--- src/rtl/seq_alu_pkg.sv ---
// Shared types and constants for the sequential ALU.
package seq_alu_pkg;

    typedef enum logic [3:0] {
        ADD   = 4'd0,
        ADC   = 4'd1,
        SUB   = 4'd2,
        SBC   = 4'd3,
        AND   = 4'd4,
        OR    = 4'd5,
        XOR   = 4'd6,
        CP    = 4'd7,
        INC   = 4'd8,
        DEC   = 4'd9,
        ADDW  = 4'd10,
        ADDSP = 4'd11,
        INCW  = 4'd12,
        DECW  = 4'd13
    } seq_alu_op_t;

    localparam int FLG_Z = 3;
    localparam int FLG_N = 2;
    localparam int FLG_H = 1;
    localparam int FLG_C = 0;

    typedef enum logic [1:0] {
        IDLE = 2'd0,
        RUN  = 2'd1,
        DONE = 2'd2
    } seq_alu_state_t;

    // Word ops walk all slices; everything else (including undefined codes) takes one.
    function automatic logic is_word_op(seq_alu_op_t op);
        return (op == ADDW) || (op == ADDSP) || (op == INCW) || (op == DECW);
    endfunction

    function automatic logic [3:0] pack_flags(logic z, logic n, logic h, logic c);
        logic [3:0] f;
        f        = '0;
        f[FLG_Z] = z;
        f[FLG_N] = n;
        f[FLG_H] = h;
        f[FLG_C] = c;
        return f;
    endfunction

endpackage

--- src/rtl/seq_alu_if.sv ---
// Request/response bus between the control FSM, the ALU and the register file.
interface seq_alu_if #(
    parameter int DATA_W = 8,
    parameter int NSLICE = 2
);
    import seq_alu_pkg::*;

    localparam int WORD_W = DATA_W * NSLICE;

    logic              in_valid;
    logic              in_ready;
    seq_alu_op_t       op_code;
    logic [WORD_W-1:0] op_A;
    logic [WORD_W-1:0] op_B;
    logic [3:0]        curr_flags;
    logic              out_valid;
    logic              out_ready;
    logic [WORD_W-1:0] result;
    logic [3:0]        next_flags;
    logic              op_err;

    modport master (
        output in_valid, op_code, op_A, op_B, curr_flags, out_ready,
        input  in_ready, out_valid, result, next_flags, op_err
    );

    modport slave (
        input  in_valid, op_code, op_A, op_B, curr_flags, out_ready,
        output in_ready, out_valid, result, next_flags, op_err
    );

endinterface

--- src/rtl/seq_alu_slice.sv ---
// One DATA_W-bit add/subtract slice with carry/borrow and half-carry outputs.
module alu_slice #(
    parameter int DATA_W = 8
) (
    input  logic [DATA_W-1:0] a,
    input  logic [DATA_W-1:0] b,
    input  logic              cin,
    input  logic              sub,
    output logic [DATA_W-1:0] sum,
    output logic              cout,
    output logic              hout,
    output logic              hw_out
);

    logic [DATA_W:0]   full;
    logic [4:0]        nib;
    logic [DATA_W-4:0] upper_h;

    // Full-width, bit-3 and bit-(DATA_W-5) adds; in subtract mode the top bit is the borrow.
    always_comb begin
        if (sub) begin
            full    = {1'b0, a} - {1'b0, b} - {{DATA_W{1'b0}}, cin};
            nib     = {1'b0, a[3:0]} - {1'b0, b[3:0]} - {4'b0, cin};
            upper_h = {1'b0, a[DATA_W-5:0]} - {1'b0, b[DATA_W-5:0]} - {{(DATA_W-4){1'b0}}, cin};
        end else begin
            full    = {1'b0, a} + {1'b0, b} + {{DATA_W{1'b0}}, cin};
            nib     = {1'b0, a[3:0]} + {1'b0, b[3:0]} + {4'b0, cin};
            upper_h = {1'b0, a[DATA_W-5:0]} + {1'b0, b[DATA_W-5:0]} + {{(DATA_W-4){1'b0}}, cin};
        end
        sum    = full[DATA_W-1:0];
        cout   = full[DATA_W];
        hout   = nib[4];
        hw_out = upper_h[DATA_W-4];
    end

endmodule

--- src/rtl/seq_alu.sv ---
// Multi-cycle byte/word ALU: one slice per cycle, low slice first, GameBoy flags.
module seq_alu
    import seq_alu_pkg::*;
#(
    parameter int DATA_W = 8,
    parameter int NSLICE = 2
) (
    input  logic        clk,
    input  logic        rst,
    seq_alu_if.slave    bus
);

    localparam int WORD_W = DATA_W * NSLICE;
    localparam int CNT_W  = (NSLICE > 1) ? $clog2(NSLICE) : 1;

    seq_alu_state_t    state_q, state_d;
    seq_alu_op_t       op_q, op_d;
    logic [WORD_W-1:0] a_q, a_d, b_q, b_d, acc_q, acc_d, result_q, result_d;
    logic [3:0]        fin_q, fin_d, flags_q, flags_d;
    logic              sub_q, sub_d, carry_q, carry_d;
    logic              lo_h_q, lo_h_d, lo_c_q, lo_c_d, err_q, err_d;
    logic [CNT_W-1:0]  cnt_q, cnt_d;

    logic [WORD_W-1:0] eff_a, eff_b;
    logic              eff_sub, eff_cin;

    logic [DATA_W-1:0] s_sum;
    logic              s_cout, s_hout, s_hwout;

    logic [WORD_W-1:0] fin_res;
    logic [3:0]        fin_flags;
    logic              fin_err, last_slice, lo_h, lo_c;
    logic [DATA_W-1:0] byte_val;

    alu_slice #(.DATA_W(DATA_W)) u_slice (
        .a      (a_q[DATA_W-1:0]),
        .b      (b_q[DATA_W-1:0]),
        .cin    (carry_q),
        .sub    (sub_q),
        .sum    (s_sum),
        .cout   (s_cout),
        .hout   (s_hout),
        .hw_out (s_hwout)
    );

    assign bus.in_ready   = (state_q == IDLE);
    assign bus.out_valid  = (state_q == DONE);
    assign bus.result     = result_q;
    assign bus.next_flags = flags_q;
    assign bus.op_err     = err_q;

    // Map the incoming op onto adder operands: INC/DEC(W) work on op_B with a constant 1.
    always_comb begin
        eff_a   = bus.op_A;
        eff_b   = bus.op_B;
        eff_sub = 1'b0;
        eff_cin = 1'b0;
        case (bus.op_code)
            ADC: eff_cin = bus.curr_flags[FLG_C];
            SUB, CP: eff_sub = 1'b1;
            SBC: begin
                eff_sub = 1'b1;
                eff_cin = bus.curr_flags[FLG_C];
            end
            INC, INCW: begin
                eff_a = bus.op_B;
                eff_b = WORD_W'(1);
            end
            DEC, DECW: begin
                eff_a   = bus.op_B;
                eff_b   = WORD_W'(1);
                eff_sub = 1'b1;
            end
            ADDSP: eff_b = {{(WORD_W-DATA_W){bus.op_B[DATA_W-1]}}, bus.op_B[DATA_W-1:0]};
            default: ;
        endcase
    end

    // Result and flag assembly from the slice currently in the adder (used on the last slice).
    always_comb begin
        last_slice = is_word_op(op_q) ? (cnt_q == CNT_W'(NSLICE - 1)) : 1'b1;
        // ADDSP flags come from slice 0, which may be the current slice or already registered
        lo_h       = (cnt_q == '0) ? s_hout : lo_h_q;
        lo_c       = (cnt_q == '0) ? s_cout : lo_c_q;
        byte_val   = s_sum;
        fin_flags  = fin_q;
        fin_err    = 1'b0;
        fin_res    = '0;
        case (op_q)
            ADD, ADC: fin_flags = pack_flags(s_sum == '0, 1'b0, s_hout, s_cout);
            SUB, SBC: fin_flags = pack_flags(s_sum == '0, 1'b1, s_hout, s_cout);
            CP: begin
                byte_val  = a_q[DATA_W-1:0];
                fin_flags = pack_flags(s_sum == '0, 1'b1, s_hout, s_cout);
            end
            INC: fin_flags = pack_flags(s_sum == '0, 1'b0, s_hout, fin_q[FLG_C]);
            DEC: fin_flags = pack_flags(s_sum == '0, 1'b1, s_hout, fin_q[FLG_C]);
            AND: begin
                byte_val  = a_q[DATA_W-1:0] & b_q[DATA_W-1:0];
                fin_flags = pack_flags(byte_val == '0, 1'b0, 1'b1, 1'b0);
            end
            OR: begin
                byte_val  = a_q[DATA_W-1:0] | b_q[DATA_W-1:0];
                fin_flags = pack_flags(byte_val == '0, 1'b0, 1'b0, 1'b0);
            end
            XOR: begin
                byte_val  = a_q[DATA_W-1:0] ^ b_q[DATA_W-1:0];
                fin_flags = pack_flags(byte_val == '0, 1'b0, 1'b0, 1'b0);
            end
            ADDW:  fin_flags = pack_flags(fin_q[FLG_Z], 1'b0, s_hwout, s_cout);
            ADDSP: fin_flags = pack_flags(1'b0, 1'b0, lo_h, lo_c);
            INCW, DECW: fin_flags = fin_q;
            default: begin
                byte_val = '0;
                fin_err  = 1'b1;
            end
        endcase
        if (is_word_op(op_q)) begin
            fin_res = {s_sum, acc_q[WORD_W-1:DATA_W]};
        end else begin
            fin_res[DATA_W-1:0] = byte_val;
        end
    end

    // FSM next state plus operand/partial-result shift registers.
    always_comb begin
        state_d  = state_q;
        op_d     = op_q;
        a_d      = a_q;
        b_d      = b_q;
        acc_d    = acc_q;
        result_d = result_q;
        fin_d    = fin_q;
        flags_d  = flags_q;
        sub_d    = sub_q;
        carry_d  = carry_q;
        lo_h_d   = lo_h_q;
        lo_c_d   = lo_c_q;
        err_d    = err_q;
        cnt_d    = cnt_q;
        case (state_q)
            IDLE: begin
                if (bus.in_valid) begin
                    op_d    = bus.op_code;
                    a_d     = eff_a;
                    b_d     = eff_b;
                    sub_d   = eff_sub;
                    carry_d = eff_cin;
                    fin_d   = bus.curr_flags;
                    cnt_d   = '0;
                    acc_d   = '0;
                    state_d = RUN;
                end
            end
            RUN: begin
                carry_d = s_cout;
                acc_d   = {s_sum, acc_q[WORD_W-1:DATA_W]};
                a_d     = a_q >> DATA_W;
                b_d     = b_q >> DATA_W;
                if (cnt_q == '0) begin
                    lo_h_d = s_hout;
                    lo_c_d = s_cout;
                end
                if (last_slice) begin
                    result_d = fin_res;
                    flags_d  = fin_flags;
                    err_d    = fin_err;
                    state_d  = DONE;
                end else begin
                    cnt_d = cnt_q + CNT_W'(1);
                end
            end
            DONE: begin
                if (bus.out_ready) begin
                    state_d = IDLE;
                end
            end
            default: state_d = IDLE;
        endcase
    end

    // State register with synchronous reset.
    always_ff @(posedge clk) begin
        if (rst) begin
            state_q  <= IDLE;
            op_q     <= ADD;
            a_q      <= '0;
            b_q      <= '0;
            acc_q    <= '0;
            result_q <= '0;
            fin_q    <= '0;
            flags_q  <= '0;
            sub_q    <= 1'b0;
            carry_q  <= 1'b0;
            lo_h_q   <= 1'b0;
            lo_c_q   <= 1'b0;
            err_q    <= 1'b0;
            cnt_q    <= '0;
        end else begin
            state_q  <= state_d;
            op_q     <= op_d;
            a_q      <= a_d;
            b_q      <= b_d;
            acc_q    <= acc_d;
            result_q <= result_d;
            fin_q    <= fin_d;
            flags_q  <= flags_d;
            sub_q    <= sub_d;
            carry_q  <= carry_d;
            lo_h_q   <= lo_h_d;
            lo_c_q   <= lo_c_d;
            err_q    <= err_d;
            cnt_q    <= cnt_d;
        end
    end

endmodule

--- src/flat_wrapper.sv ---
// flat-port wrapper written by rule: the top's interface ports become plain ports
module seq_alu_flat import seq_alu_pkg::*;
#(
    parameter int DATA_W = 8,
    parameter int NSLICE = 2
)
  (clk, rst, bus_in_valid, bus_op_code, bus_op_A, bus_op_B, bus_curr_flags, bus_out_ready, bus_in_ready, bus_out_valid, bus_result, bus_next_flags, bus_op_err);
  seq_alu_if #(.DATA_W(DATA_W), .NSLICE(NSLICE)) bus_i ();
  input  logic clk;
  input  logic rst;
  input wire logic [$bits(bus_i.in_valid)-1:0] bus_in_valid;
  input wire logic [$bits(bus_i.op_code)-1:0] bus_op_code;
  input wire logic [$bits(bus_i.op_A)-1:0] bus_op_A;
  input wire logic [$bits(bus_i.op_B)-1:0] bus_op_B;
  input wire logic [$bits(bus_i.curr_flags)-1:0] bus_curr_flags;
  input wire logic [$bits(bus_i.out_ready)-1:0] bus_out_ready;
  output wire logic [$bits(bus_i.in_ready)-1:0] bus_in_ready;
  output wire logic [$bits(bus_i.out_valid)-1:0] bus_out_valid;
  output wire logic [$bits(bus_i.result)-1:0] bus_result;
  output wire logic [$bits(bus_i.next_flags)-1:0] bus_next_flags;
  output wire logic [$bits(bus_i.op_err)-1:0] bus_op_err;
  assign bus_i.in_valid = bus_in_valid;
  assign bus_i.op_code = bus_op_code;
  assign bus_i.op_A = bus_op_A;
  assign bus_i.op_B = bus_op_B;
  assign bus_i.curr_flags = bus_curr_flags;
  assign bus_i.out_ready = bus_out_ready;
  assign bus_in_ready = bus_i.in_ready;
  assign bus_out_valid = bus_i.out_valid;
  assign bus_result = bus_i.result;
  assign bus_next_flags = bus_i.next_flags;
  assign bus_op_err = bus_i.op_err;
  seq_alu #(.DATA_W(DATA_W), .NSLICE(NSLICE)) u_core (.clk(clk), .rst(rst), .bus(bus_i));
endmodule
--- config.mk ---
export PLATFORM = ihp-sg13g2
export DESIGN_NAME = seq_alu_flat
export DESIGN_NICKNAME = d
export VERILOG_FILES = /design/src/rtl/seq_alu_pkg.sv /design/src/rtl/seq_alu_if.sv /design/src/rtl/seq_alu_slice.sv /design/src/rtl/seq_alu.sv /design/src/flat_wrapper.sv
export SDC_FILE = /design/constraint.sdc
export NUM_CORES = 1
export LEC_CHECK = 0
export BUFFER_PORTS_ARGS = -buffer_cell sg13g2_buf_2
export CORE_MARGIN = 24
export CORE_UTILIZATION = 48
export DETAILED_ROUTE_END_ITERATION = 16
export PLACE_DENSITY = 0.69
export SLEW_MARGIN = 5
export SYNTH_ARGS = -nofsm -noshare
export SYNTH_HDL_FRONTEND = slang
export SYNTH_SLANG_ARGS = --single-unit
--- constraint.sdc ---
create_clock -name clk -period 1.9 [get_ports clk]
set_input_delay 0 -clock clk [delete_from_list [all_inputs] [get_ports clk]]
set_output_delay 0 -clock clk [all_outputs]
set_load 0.01 [all_outputs]
-- Word level (Yosys, flattened, before mapping)
Index checks and enable logic that the tools add are counted.
- word-level logic and storage cells: 105
- bits in registers: 84
- equality and inequality tests: 28
- add/subtract/negate cells: 9
- reduce and logical (&&, ||, !) cells: 22
- muxes and demuxes: 29
- bitwise logic cells: 3
- operator list (kind ; number):
    case mux 16 bit (2 select lines) ; 4
    2-to-1 mux 16 bit ; 4
    equality test 4 bit (second input constant) ; 11
    case mux 8 bit (5 select lines) ; 1
    case mux 4 bit (9 select lines) ; 1
    logical NOT 8 bit ; 4
    equality test 4 x 3 -> 1 bit (second input constant) ; 5
    equality test 4 x 2 -> 1 bit (second input constant) ; 4
    2-to-1 mux 8 bit ; 2
    OR reduction 14 bit ; 1
    OR reduction 10 bit ; 1
    adder 8 x 8 -> 9 bit ; 1
    adder 9 x 1 -> 9 bit ; 1
    2-to-1 mux 1 bit ; 9
    2-to-1 mux 9 bit ; 1
    subtractor 8 x 8 -> 9 bit ; 1
    subtractor 9 x 1 -> 9 bit ; 1
    AND 8 bit ; 1
    equality test 4 x 1 -> 1 bit (second input constant) ; 2
    OR 8 bit ; 1
    XOR 8 bit ; 1
    2-to-1 mux 2 bit ; 3
    != test 2 bit (second input constant) ; 3
    case mux 2 bit (3 select lines) ; 1
    20 further kinds ; 27

-- Depth between registers and ports, before layout
Gate-level depths: netlist (run 1).
- depth in word-level cells: 7
- gate-level depth with buffers: 10
- depth with buffers taken out: 9

-- Cells and area by module
Synthesis (run 1) repeated with hierarchy kept, for this count alone.
- cell total of the unflattened synthesis: 662
- area total of the unflattened synthesis: 9525.5 µm²
- modules (own cells, without submodules) (module ; area each (µm²) ; cells each ; sequential area each (µm²) ; times used):
    seq_alu ; 8199.4 ; 524 ; 3723.1 ; 1
    alu_slice ; 1326.1 ; 138 ; 0.0 ; 1

-- Worst setup path after synthesis (run 1)
Ideal clock, no wire load.
- kind: reg-to-reg
- start: register u_core.b_q[0]
- end: register u_core.flags_q[0], in the netlist u_core.bus.next_flags[0]
- arrival: 1371 ps
- path slack: 410 ps
- path buffers: 1
- setup time: 119 ps
- stages on the path, launching flop included: 11
- cells stage by stage: dfrbpq_1 -> buf_16 -> o21ai_1 -> a21oi_1 -> nor3_2 -> a221oi_1 -> a221oi_1 -> o21ai_1 -> a221oi_1 -> o21ai_1 -> nor2b_1
- word-level cells in the longest chain between the ends: 5
- RTL lines (element ; RTL line ; source):
    start: declaration ; seq_alu.sv:18 ; logic [WORD_W-1:0] a_q, a_d, b_q, b_d, acc_q, acc_d, result_q, result_d;
    start signal: assignment ; seq_alu.sv:188 ; b_q <= '0;
    start signal: assignment ; seq_alu.sv:203 ; b_q <= b_d;
    adder 8 x 8 -> 9 bit or subtractor 8 x 8 -> 9 bit (tied branches) ; seq_alu_slice.sv:26, seq_alu_slice.sv:22 ;
    adder 9 x 1 -> 9 bit or subtractor 9 x 1 -> 9 bit (tied branches) ; seq_alu_slice.sv:26, seq_alu_slice.sv:22 ;
    2-to-1 mux 9 bit (*) ; seq_alu_slice.sv:21 ; if (sub) begin
    2-to-1 mux 1 bit ; seq_alu.sv:84 ; lo_c = (cnt_q == '0) ? s_cout : lo_c_q;
    case mux 4 bit (9 select lines) (*) ; seq_alu.sv:89 ; case (op_q)
    end signal: assignment ; seq_alu.sv:207 ; flags_q <= flags_d;
    end: declaration ; seq_alu.sv:19 ; logic [3:0] fin_q, fin_d, flags_q, flags_d;
Every way passes the cells marked *; elsewhere a longest branch is shown, timed or not.
A chain may end at the register's enable or synchronous reset.

-- Worst setup path in the final report (run 1)
- start: register u_core.b_q[1]
- end: register u_core.flags_q[3], in the netlist u_core.bus.next_flags[3]
- word-level cells in the longest chain between the ends: 5
- RTL lines (element ; RTL line):
    adder 8 x 8 -> 9 bit or subtractor 8 x 8 -> 9 bit (tied branches) ; seq_alu_slice.sv:26, seq_alu_slice.sv:22
    adder 9 x 1 -> 9 bit or subtractor 9 x 1 -> 9 bit (tied branches) ; seq_alu_slice.sv:26, seq_alu_slice.sv:22
    2-to-1 mux 9 bit ; seq_alu_slice.sv:21
    logical NOT 8 bit ; -
    case mux 4 bit (9 select lines) (*) ; seq_alu.sv:89
Marked as above.

==> results of run 1 <==
[stage by stage]
step | total power [µW] | area [µm²] | instances | worst slack, ns
3_3_place_gp | 3040 | 10200 | 801 | 0.192
6_report | 4920 | 11600 | 857 | 0.152
3_5_place_dp | 3060 | 10200 | 801 | 0.130
4_1_cts | 4910 | 11500 | 856 | 0.122
2_1_floorplan | 2880 | 9810 | 726 | 0.410
5_1_grt | 5090 | 11600 | 857 | 0.0150
[worst min path at each step]
stage | cells past startpoint | to | startpoint
2_1_floorplan | 2 | u_core.fin_q[0]$_SDFFE_PP0P_ | bus_curr_flags[0]
3_3_place_gp | 3 | u_core.fin_q[3]$_SDFFE_PP0P_ | bus_curr_flags[3]
3_5_place_dp | 3 | u_core.fin_q[3]$_SDFFE_PP0P_ | bus_curr_flags[3]
4_1_cts | 4 | u_core.b_q[12]$_SDFFE_PP0P_ | bus_op_B[12]
5_1_grt | 4 | u_core.b_q[12]$_SDFFE_PP0P_ | bus_op_B[12]
6_report | 4 | u_core.b_q[12]$_SDFFE_PP0P_ | bus_op_B[12]
[layout by cell type (no fill, tap or decap), types with 2 or more instances in the layout]
cell type / Yosys / layout
nor2_1: 88 / 87
and4_1: 2 / 2
nand3b_1: 5 / 5
buf_16: 1 / 16
or3_1: 2 / 2
mux2_1: 13 / 13
dlygate4sd3_1: 0 / 34
nor4_1: 11 / 11
a21oi_1: 46 / 46
nor2b_1: 12 / 12
inv_2: 3 / 3
o21ai_1: 62 / 62
nand4_1: 10 / 10
nand3_1: 11 / 11
xor2_1: 7 / 7
nor3_1: 22 / 22
dfrbpq_1: 76 / 76
buf_2: 2 / 70
nand2b_1: 25 / 25
a22oi_1: 40 / 40
buf_1: 41 / 66
and2_1: 9 / 9
tiehi: 1 / 76
inv_1: 28 / 32
xnor2_1: 6 / 6
nand2_1: 65 / 65
a21o_1: 12 / 12
a221oi_1: 30 / 30
[flip-flops by register name, summed over array words and instances (netlist names), 2 cells and up]
register               cells
u_core.acc_q               8
u_core.fin_q               4
u_core.op_q                4
u_core.bus.next_flags      4
u_core.b_q                16
u_core.bus.result         16
u_core.state_q             2
u_core.a_q                16
[power breakdown]
group	internal, µW	switching, µW	total [µW]
Sequential	2290	61.1	2350
Clock	1270	540	1810
Combinational	303	454	757
Total	3860	1060	4920
[metal layers]
layer,global-route usage,vias up,part of all wire
Metal3,0.144,261,0.45
Metal2,0.227,2519,0.50
Metal5,0,-,0.00096
Metal4,0.00378,3,0.057
Metal1,-,2680,-
[kinds of logic (layout without fill, tap and decap cells)]
kind of cell	after synthesis	count (layout)	share of synthesized area
and+or+nand+nor	267	267	0.241
muxes	13	13	0.0255
other	1	76	0.000783
AOI/OAI and AO/OA	190	190	0.216
xor gates and xnor gates	13	13	0.0204
DFF	76	76	0.402
buffers and inverters	91	222	0.0946
[area by class of cell]
type                            instances  area [µm²]  share of cell area
Multi-Input combinational cell        483        4660               0.404
Sequential cell                        76        3720               0.322
Timing Repair Buffer                  170        1670               0.144
Clock buffer                           17         749              0.0649
Tie cell                               76         552              0.0477
Inverter                               31         174              0.0151
Clock inverter                          4        21.8             0.00188
[critical path, delay by kind of cell (launching register included)]
kind	cells	cell delay, ns
DFF	1	0.22
AOI/OAI and AO/OA	4	0.46
and+or+nand+nor	4	0.61
xor gates and xnor gates	1	0.18
buffers and inverters	1	0.17
[repair_timing]
item,CTS,global route
hold buffers,34,0
endpoints found under the setup margin,0,2
setup buffers,0,1
gates resized for setup,0,3
hold endpoints to repair,33,0
==> run metrics, run 1 <==
fin. max-slew vios 0; RD Place Congestion 0.523; diode count 0; number of global-route vias before repair 5440; Slew HR 0.831; Cell Rows 36; r2r endpoint u_core.bus.next_flags[3]$_SDFFE_PP0P_; CTS max path bufs 2; fillcell total 1006; WL Metal2 11.3 mm; most frequent CP cell o21ai_1; I/O Buffers 66; critical path fanouts, max 7; die height 187 µm; MaxCap Viol Count 0; crit path DAT 1.93 ns; worst-skew pair later-pin latency 0.30 ns; CP endpoint u_core.bus.next_flags[3]$_SDFFE_PP0P_; ANT nets after route 0; final hold vios 0; Post-Route Skew 0.00510 ns; LEAKAGE 0.527 µW; FF-to-FF setup slack 0.15 ns; Worst-path clk slew 0.03 ns; GRT Total Usage 0.0912; Primary FF master, synth dfrbpq_1; Initial Util 0.491; # Taps 0; CTS Buf Count 17; Cell Pwr Density 426 mW/mm²; Max VDD drop 11000 µV; Synth Register Bits 76; status finished, violations left; Final Setup Violations 0; fin crit period 1.75 ns; failing checks max-fanout violations; largest net degree at the start of global routing 17; Avg WL per Cell 26.7 µm; CTS Root Cell buf_8; sequential area share after synthesis 0.402; CP peak stage delay 0.22 ns; first-iteration detailed-routing DRC count 484; critical path's slowest cell dfrbpq_1; H-tree levels 4; Metal4 WL post-DR 1.31 mm; Crit. Startpoint u_core.b_q[1]$_SDFFE_PP0P_; Final nets 899; top cells by area, synth dfrbpq_1 (40%), nor2_1 (6.9%), o21ai_1 (6.1%), nand2_1 (5.1%), a221oi_1 (4.7%); share of layout cells above drive strength 1 0.110; CP Cell Sequence buf_1, nor2b_1, nor3_1, o21ai_1, nand4_1, a21oi_1, o21ai_1, xnor2_1, nor4_1, a21o_1; WHS 0.0201 ns; fmax 0.572 GHz; Post-Route WL 22.9 mm; Crit Path Category register to register; DRC 0; First-pass DRT Iterations 5; total congestion overflow 0; cell area after synthesis 0.00927 mm²; Hold Crit Class input port to register; routed length on Metal3 10.2 mm; first-pass GRT wire length 36.2 mm; final period utilization 0.920; CP Launch Type register; post-synthesis cell type count 34; I/O pin cnt 67; r2r worst-path depth 10; TritonCTS clock tree done; share of the synthesized area in the top cell type 0.402; initial antenna violation count 0; Chip Width 187 µm; Post-synth top cells nor2_1 (88), dfrbpq_1 (76), nand2_1 (65); area leader, netlist dfrbpq_1; CP Data Required Time 2.08 ns; core area 0.0189 mm²; Post-Syn Area per Cell 14.2 µm²; max-fanout violation count 1; Post-Syn Instances 651; Syn-to-layout area delta 24.7%; Via density 6.37; routed via count 5463; Crit. End Element register; estimated wirelength of the detail-placed design 17.6 mm; DIE AREA 0.0350 mm²; Sink Count 76; final core utilization 0.612; YS warnings 1; RSZ-0062 raised after global routing false; TNS Setup 0 ns; most frequent cell after synthesis nor2_1; Slew @ Worst Pin 0.424 ns; RR Startpoint u_core.b_q[1]$_SDFFE_PP0P_
Note: power is estimated with default switching activity, not from simulation.
==> run 2, diff against run 1 <==
--- a/config.mk
+++ b/config.mk
@@ -6,10 +6,12 @@
 export NUM_CORES = 1
 export LEC_CHECK = 0
 export BUFFER_PORTS_ARGS = -buffer_cell sg13g2_buf_2
+export CELL_PAD_IN_SITES_DETAIL_PLACEMENT = 1
+export CELL_PAD_IN_SITES_GLOBAL_PLACEMENT = 2
 export CORE_MARGIN = 24
-export CORE_UTILIZATION = 48
+export CORE_UTILIZATION = 34
 export DETAILED_ROUTE_END_ITERATION = 16
-export PLACE_DENSITY = 0.69
+export PLACE_DENSITY_LB_ADDON = 0.1
 export SLEW_MARGIN = 5
 export SYNTH_ARGS = -nofsm -noshare
 export SYNTH_HDL_FRONTEND = slang
==> constraint.sdc (replaced) <==
create_clock -name clk -period 1.5 [get_ports clk]
set_input_delay 0 -clock clk [delete_from_list [all_inputs] [get_ports clk]]
set_output_delay 0 -clock clk [all_outputs]
set_load 0.01 [all_outputs]
==> run 2 against run 1 <==
Effect of this change: the flow finishes with violations (max-fanout violations, negative setup slack); sequential share of layout area is 2.6 points lower; sequential power rose by 27%; critical path type unchanged; die area rose by 30%; first-iteration DRC count is 27% lower; power increased by 32%; worst hold slack worse by 0.013 ns; clock power rose by 28%; utilization fell by 14 points; via count is 3.5% higher; clock-buffer cell count unchanged; clock skew decreased by 0.0013 ns.
==> run metrics, run 2 (synthesis results as in run 1) <==
Crit. End Element register (unchanged); TritonCTS clock tree done (unchanged); Cell Pwr Density 516 mW/mm² (was 426 mW/mm²); max-fanout violation count 1 (unchanged); worst slack, placed -0.269 ns (was 0.130 ns); final period utilization 1.13 (was 0.920); Finished Layout Cells 953 (was 857); Via density 5.93 (was 6.37); CP Launch Type register (unchanged); CTS max path bufs 2 (unchanged); fin crit period 1.69 ns (was 1.75 ns); DIE AREA 0.0454 mm² (was 0.0350 mm²); CTS Buf Count 17 (unchanged); Post-Route Skew 0.00378 ns (was 0.00510 ns); Syn-to-layout area delta 35.9% (was 24.7%); fmax 0.590 GHz (was 0.572 GHz); worst-skew pair later-pin latency 0.30 ns (about the same); RSZ-0062 raised after global routing true (was false); Cell Rows 43 (was 36); Final nets 995 (was 899); initial antenna violation count 0 (unchanged); Slew @ Worst Pin 0.358 ns (was 0.424 ns); MaxCap Viol Count 0 (unchanged); Final Setup Violations 17 (was 0); diode count 0 (unchanged); Sink Count 76 (unchanged); First-pass DRT Iterations 5 (unchanged); GRT Total Usage 0.0794 (was 0.0912); status finished, violations left (unchanged); Chip Width 213 µm (was 187 µm); routed via count 5653 (was 5463); I/O Buffers 66 (unchanged); Worst-path clk slew 0.03 ns (about the same); FF-to-FF setup slack -0.19 ns (was 0.15 ns); I/O pin cnt 67 (unchanged); final hold vios 0 (unchanged); Avg WL per Cell 28.3 µm (was 26.7 µm); DRC 0 (unchanged); Slew HR 0.857 (was 0.831); Power Total 6500 µW (was 4920 µW); most common cell after layout, fill and taps aside buf_1 (was nor2_1); CTS Root Cell buf_8 (unchanged); DP Cell Count 875 (was 801); estimated wirelength of the detail-placed design 21.5 mm (was 17.6 mm); first-iteration detailed-routing DRC count 352 (was 484); final worst slack -0.194 ns (was 0.152 ns); WHS 0.00681 ns (was 0.0201 ns); # Taps 0 (unchanged); total congestion overflow 0 (unchanged); share of layout cells above drive strength 1 0.170 (was 0.110); largest net degree at the start of global routing 17 (unchanged); Post-Route WL 27.0 mm (was 22.9 mm); core area 0.0268 mm² (was 0.0189 mm²); Crit Path Category register to register (unchanged); first-pass GRT wire length 41.0 mm (was 36.2 mm); CP Data Required Time 1.68 ns (was 2.08 ns); LEAKAGE 0.865 µW (was 0.527 µW); crit path DAT 1.88 ns (was 1.93 ns); most frequent cells in the layout buf_1 (126), buf_2 (97), nor2_1 (85), tiehi (76), dfrbpq_1 (70) (was nor2_1 (87), dfrbpq_1 (76), tiehi (76), buf_2 (70), buf_1 (66)); Initial Util 0.346 (was 0.491); critical path fanouts, max 7 (unchanged); RD Place Congestion 0.523 (about the same); ANT nets after route 0 (unchanged); die height 213 µm (was 187 µm); H-tree levels 4 (unchanged); Hold Crit Class input port to register (unchanged); final core utilization 0.471 (was 0.612); failing checks max-fanout violations, negative setup slack (was max-fanout violations); Max VDD drop 15000 µV (was 11000 µV); number of global-route vias before repair 5926 (was 5440); fin. max-slew vios 0 (unchanged)
-- run 2: changes by cell type in the layout (fill, tap and decap cells not counted), sizes merged --
| cell | delta |
|---|---|
| dlygate4sd3 | -3 |
| buf | +99 |
-- run 2: critical path, stage by stage, from the launching register on --
cell,delay (ns)
dfrbpq_2,0.21
nand2b_2,0.11
nand4_1,0.15
buf_4,0.12
nand4_1,0.05
nand4_1,0.18
mux2_2,0.22
xnor2_1,0.15
buf_1,0.11
nor4_2,0.16
a21o_1,0.13
-- run 2: final cells by class --
type                            count  area (µm²)
Fill cell                        1943       14200
Multi-Input combinational cell    483        4810
Sequential cell                    76        3730
Timing Repair Buffer              266        2560
Clock buffer                       17         749
Tie cell                           76         552
Inverter                           31         174
Clock inverter                      4        21.8
-- run 2: worst paths after layout --
| path | cells past startpoint | from | to |
|---|---|---|---|
| hold reg to reg | 2 | u_core.bus.result[15]$_SDFFE_PP0P_ | u_core.bus.result[15]$_SDFFE_PP0P_ |
| setup / recovery | 10 | u_core.b_q[1]$_SDFFE_PP0P_ | u_core.bus.next_flags[3]$_SDFFE_PP0P_ |
| setup reg to reg | 10 | u_core.b_q[1]$_SDFFE_PP0P_ | u_core.bus.next_flags[3]$_SDFFE_PP0P_ |
| hold / removal | 3 | bus_op_B[3] | u_core.b_q[3]$_SDFFE_PP0P_ |
-- run 2: stage by stage --
| stage | setup TNS, ns | instance area, µm² |
|---|---|---|
| 4_1_cts | -1.25 | 12400 |
| 3_5_place_dp | -3.21 | 10800 |
| 6_report | -1.77 | 12600 |
| 2_1_floorplan | 0 | 9810 |
| 3_3_place_gp | -1.66 | 10800 |
| 5_1_grt | -4.73 | 12600 |
-- run 2: per-layer routing --
metal / up-vias / GRT usage / wire (µm)
Metal5: - / 0 / 4
Metal4: 2 / 0.00156 / 1080
Metal3: 174 / 0.130 / 12000
Metal2: 2602 / 0.193 / 13800
Metal1: 2875 / - / -
-- run 2: report_power, final --
group / internal [µW] / switching, µW
combinational: 528 / 672
sequential: 2910 / 77.9
clock: 1600 / 709
-- run 2: timing repair --
item | CTS | global route
pin swaps | 23 | 22
setup buffers | 18 | 9
hold buffers | 31 | 0
gates resized for setup | 32 | 22
endpoints found under the setup margin | 23 | 28
hold endpoints to repair | 33 | 0
==> run 3, diff against run 2 <==
--- a/config.mk
+++ b/config.mk
@@ -12,6 +12,7 @@
 export CORE_UTILIZATION = 34
 export DETAILED_ROUTE_END_ITERATION = 16
 export PLACE_DENSITY_LB_ADDON = 0.1
+export RECOVER_POWER = 25
 export SLEW_MARGIN = 5
 export SYNTH_ARGS = -nofsm -noshare
 export SYNTH_HDL_FRONTEND = slang
==> run 3 against run 2 <==
Effect of this change: cell count unchanged; register-to-register slack about the same; clock-buffer cell count unchanged; highest routed layer unchanged; critical path depth unchanged; critical path type unchanged; the run still ends with max-fanout violations, negative setup slack unresolved; die area unchanged; worst hold slack about the same; combinational power about the same; clock power about the same; clock skew about the same.
==> run metrics, run 3 (synthesis results as in run 1) <==
status finished, violations left (unchanged); failing checks max-fanout violations, negative setup slack (unchanged); WHS 0.00677 ns (was 0.00681 ns); Metal4 WL post-DR 1.08 mm (about the same); Final Setup Violations 17 (unchanged); LEAKAGE 0.865 µW (about the same); Power Total 6490 µW (was 6500 µW); largest net degree at the start of global routing 17 (unchanged); final period utilization 1.13 (about the same); number of global-route vias before repair 5926 (unchanged); total congestion overflow 0 (unchanged); ANT nets after route 0 (unchanged); worst slack, placed -0.269 ns (unchanged); Crit Path Category register to register (unchanged); DP Cell Count 875 (unchanged); fmax 0.591 GHz (was 0.590 GHz); RD Place Congestion 0.523 (unchanged); # Taps 0 (unchanged); First-pass DRT Iterations 4 (was 5); H-tree levels 4 (unchanged); MaxCap Viol Count 0 (unchanged); diode count 0 (unchanged); most frequent cells in the layout buf_1 (145), nor2_1 (85), buf_2 (78), tiehi (76), dfrbpq_1 (70) (was buf_1 (126), buf_2 (97), nor2_1 (85), tiehi (76), dfrbpq_1 (70)); Chip Width 213 µm (unchanged); first-iteration detailed-routing DRC count 343 (was 352); Syn-to-layout area delta 35.5% (was 35.9%); Initial Util 0.346 (unchanged); Final nets 995 (unchanged); worst-skew pair later-pin latency 0.30 ns (about the same); Worst-path clk slew 0.03 ns (about the same); CTS Root Cell buf_8 (unchanged); uppermost layer routed Metal5 (unchanged); Slew @ Worst Pin 0.357 ns (was 0.358 ns); die height 213 µm (unchanged); crit path DAT 1.88 ns (about the same); fin crit period 1.69 ns (about the same); routed length on Metal3 12.0 mm (about the same); CTS Buf Count 17 (unchanged); share of layout cells above drive strength 1 0.150 (was 0.170); Slew HR 0.858 (was 0.857); DIE AREA 0.0454 mm² (unchanged); fin. max-slew vios 0 (unchanged); WL Metal2 13.8 mm (about the same); Max VDD drop 15100 µV (was 15000 µV); Cell Pwr Density 517 mW/mm² (was 516 mW/mm²); I/O pin cnt 67 (unchanged); CTS max path bufs 2 (unchanged); Avg WL per Cell 28.3 µm (about the same); RSZ-0062 raised after global routing true (unchanged); Via density 5.95 (was 5.93); Cell Rows 43 (unchanged); CP Launch Type register (unchanged); Sink Count 76 (unchanged); initial antenna violation count 0 (unchanged); Post-Route Skew 0.00350 ns (was 0.00378 ns); I/O Buffers 66 (unchanged); most common cell after layout, fill and taps aside buf_1 (unchanged); Finished Layout Cells 953 (unchanged); DRC 0 (unchanged); Crit. End Element register (unchanged); critical path fanouts, max 7 (unchanged); final hold vios 0 (unchanged); Hold Crit Class input port to register (unchanged); final worst slack -0.192 ns (was -0.194 ns); GRT Total Usage 0.0794 (unchanged); estimated wirelength of the detail-placed design 21.5 mm (unchanged); TritonCTS clock tree done (unchanged); Post-Route WL 26.9 mm (was 27.0 mm); routed via count 5670 (was 5653); first-pass GRT wire length 41.0 mm (unchanged); CP Data Required Time 1.69 ns (was 1.68 ns); max-fanout violation count 1 (unchanged); core area 0.0268 mm² (unchanged)
-- run 3: cell types whose count changed in the layout (fill, tap and decap cells not counted) --
cell,change
buf_1,+19
buf_2,-19
-- run 3: timing repair --
action / in CTS / in global routing
setup buffers: 18 / 9
endpoints found under the hold margin: 33 / 0
hold buffers: 31 / 0
resized for setup: 32 / 22
pin swaps: 23 / 22
endpoints found under the setup margin: 23 / 28
-- run 3: worst max-delay path: stages (launching register included) --
cell and delay, ns:
dfrbpq_2 0.21, nand2b_2 0.11, nand4_1 0.15, buf_4 0.12, nand4_1 0.05, nand4_1 0.18, mux2_2 0.22, xnor2_1 0.15
buf_1 0.11, nor4_2 0.16, a21o_1 0.13
-- run 3: worst paths after layout --
check	start	to	slack (ns)	cells after the start
setup / recovery	u_core.b_q[1]$_SDFFE_PP0P_	u_core.bus.next_flags[3]$_SDFFE_PP0P_	-0.19	10
hold / removal	bus_op_B[3]	u_core.b_q[3]$_SDFFE_PP0P_	0.007	3
setup reg to reg	u_core.b_q[1]$_SDFFE_PP0P_	u_core.bus.next_flags[3]$_SDFFE_PP0P_	-0.19	10
hold reg to reg	u_core.bus.result[15]$_SDFFE_PP0P_	u_core.bus.result[15]$_SDFFE_PP0P_	0.30	2
-- run 3: stage by stage --
step	utilization	instance area, µm²	setup TNS, ns
floorplan	-	9810	0
finish	0.469	12600	-1.77
global route	0.469	12600	-4.73
CTS	0.464	12400	-1.25
detailed placement	0.405	10800	-3.21
global placement	0.405	10800	-1.66
-- run 3: routing by layer --
layer	vias to the layer above	global-route usage
Metal1	2876	-
Metal2	2619	0.193
Metal3	171	0.130
Metal4	4	0.00156
Metal5	-	0
-- run 3: cell type report --
class                      count  area [µm²]
tie                           76         552
clock buffer                  17         749
sequential                    76        3730
inverter                      31         174
fill                        1948       14200
clock inverter                 4        21.8
multi-input combinational    483        4810
timing repair buffer         266        2520
-- run 3: power by group --
| group | internal [µW] | total [µW] | switching, µW |
|---|---|---|---|
| Clock | 1600 | 2310 | 707 |
| Combinational | 524 | 1200 | 671 |
| Sequential | 2910 | 2990 | 77.2 |
| Total | 5040 | 6490 | 1460 |
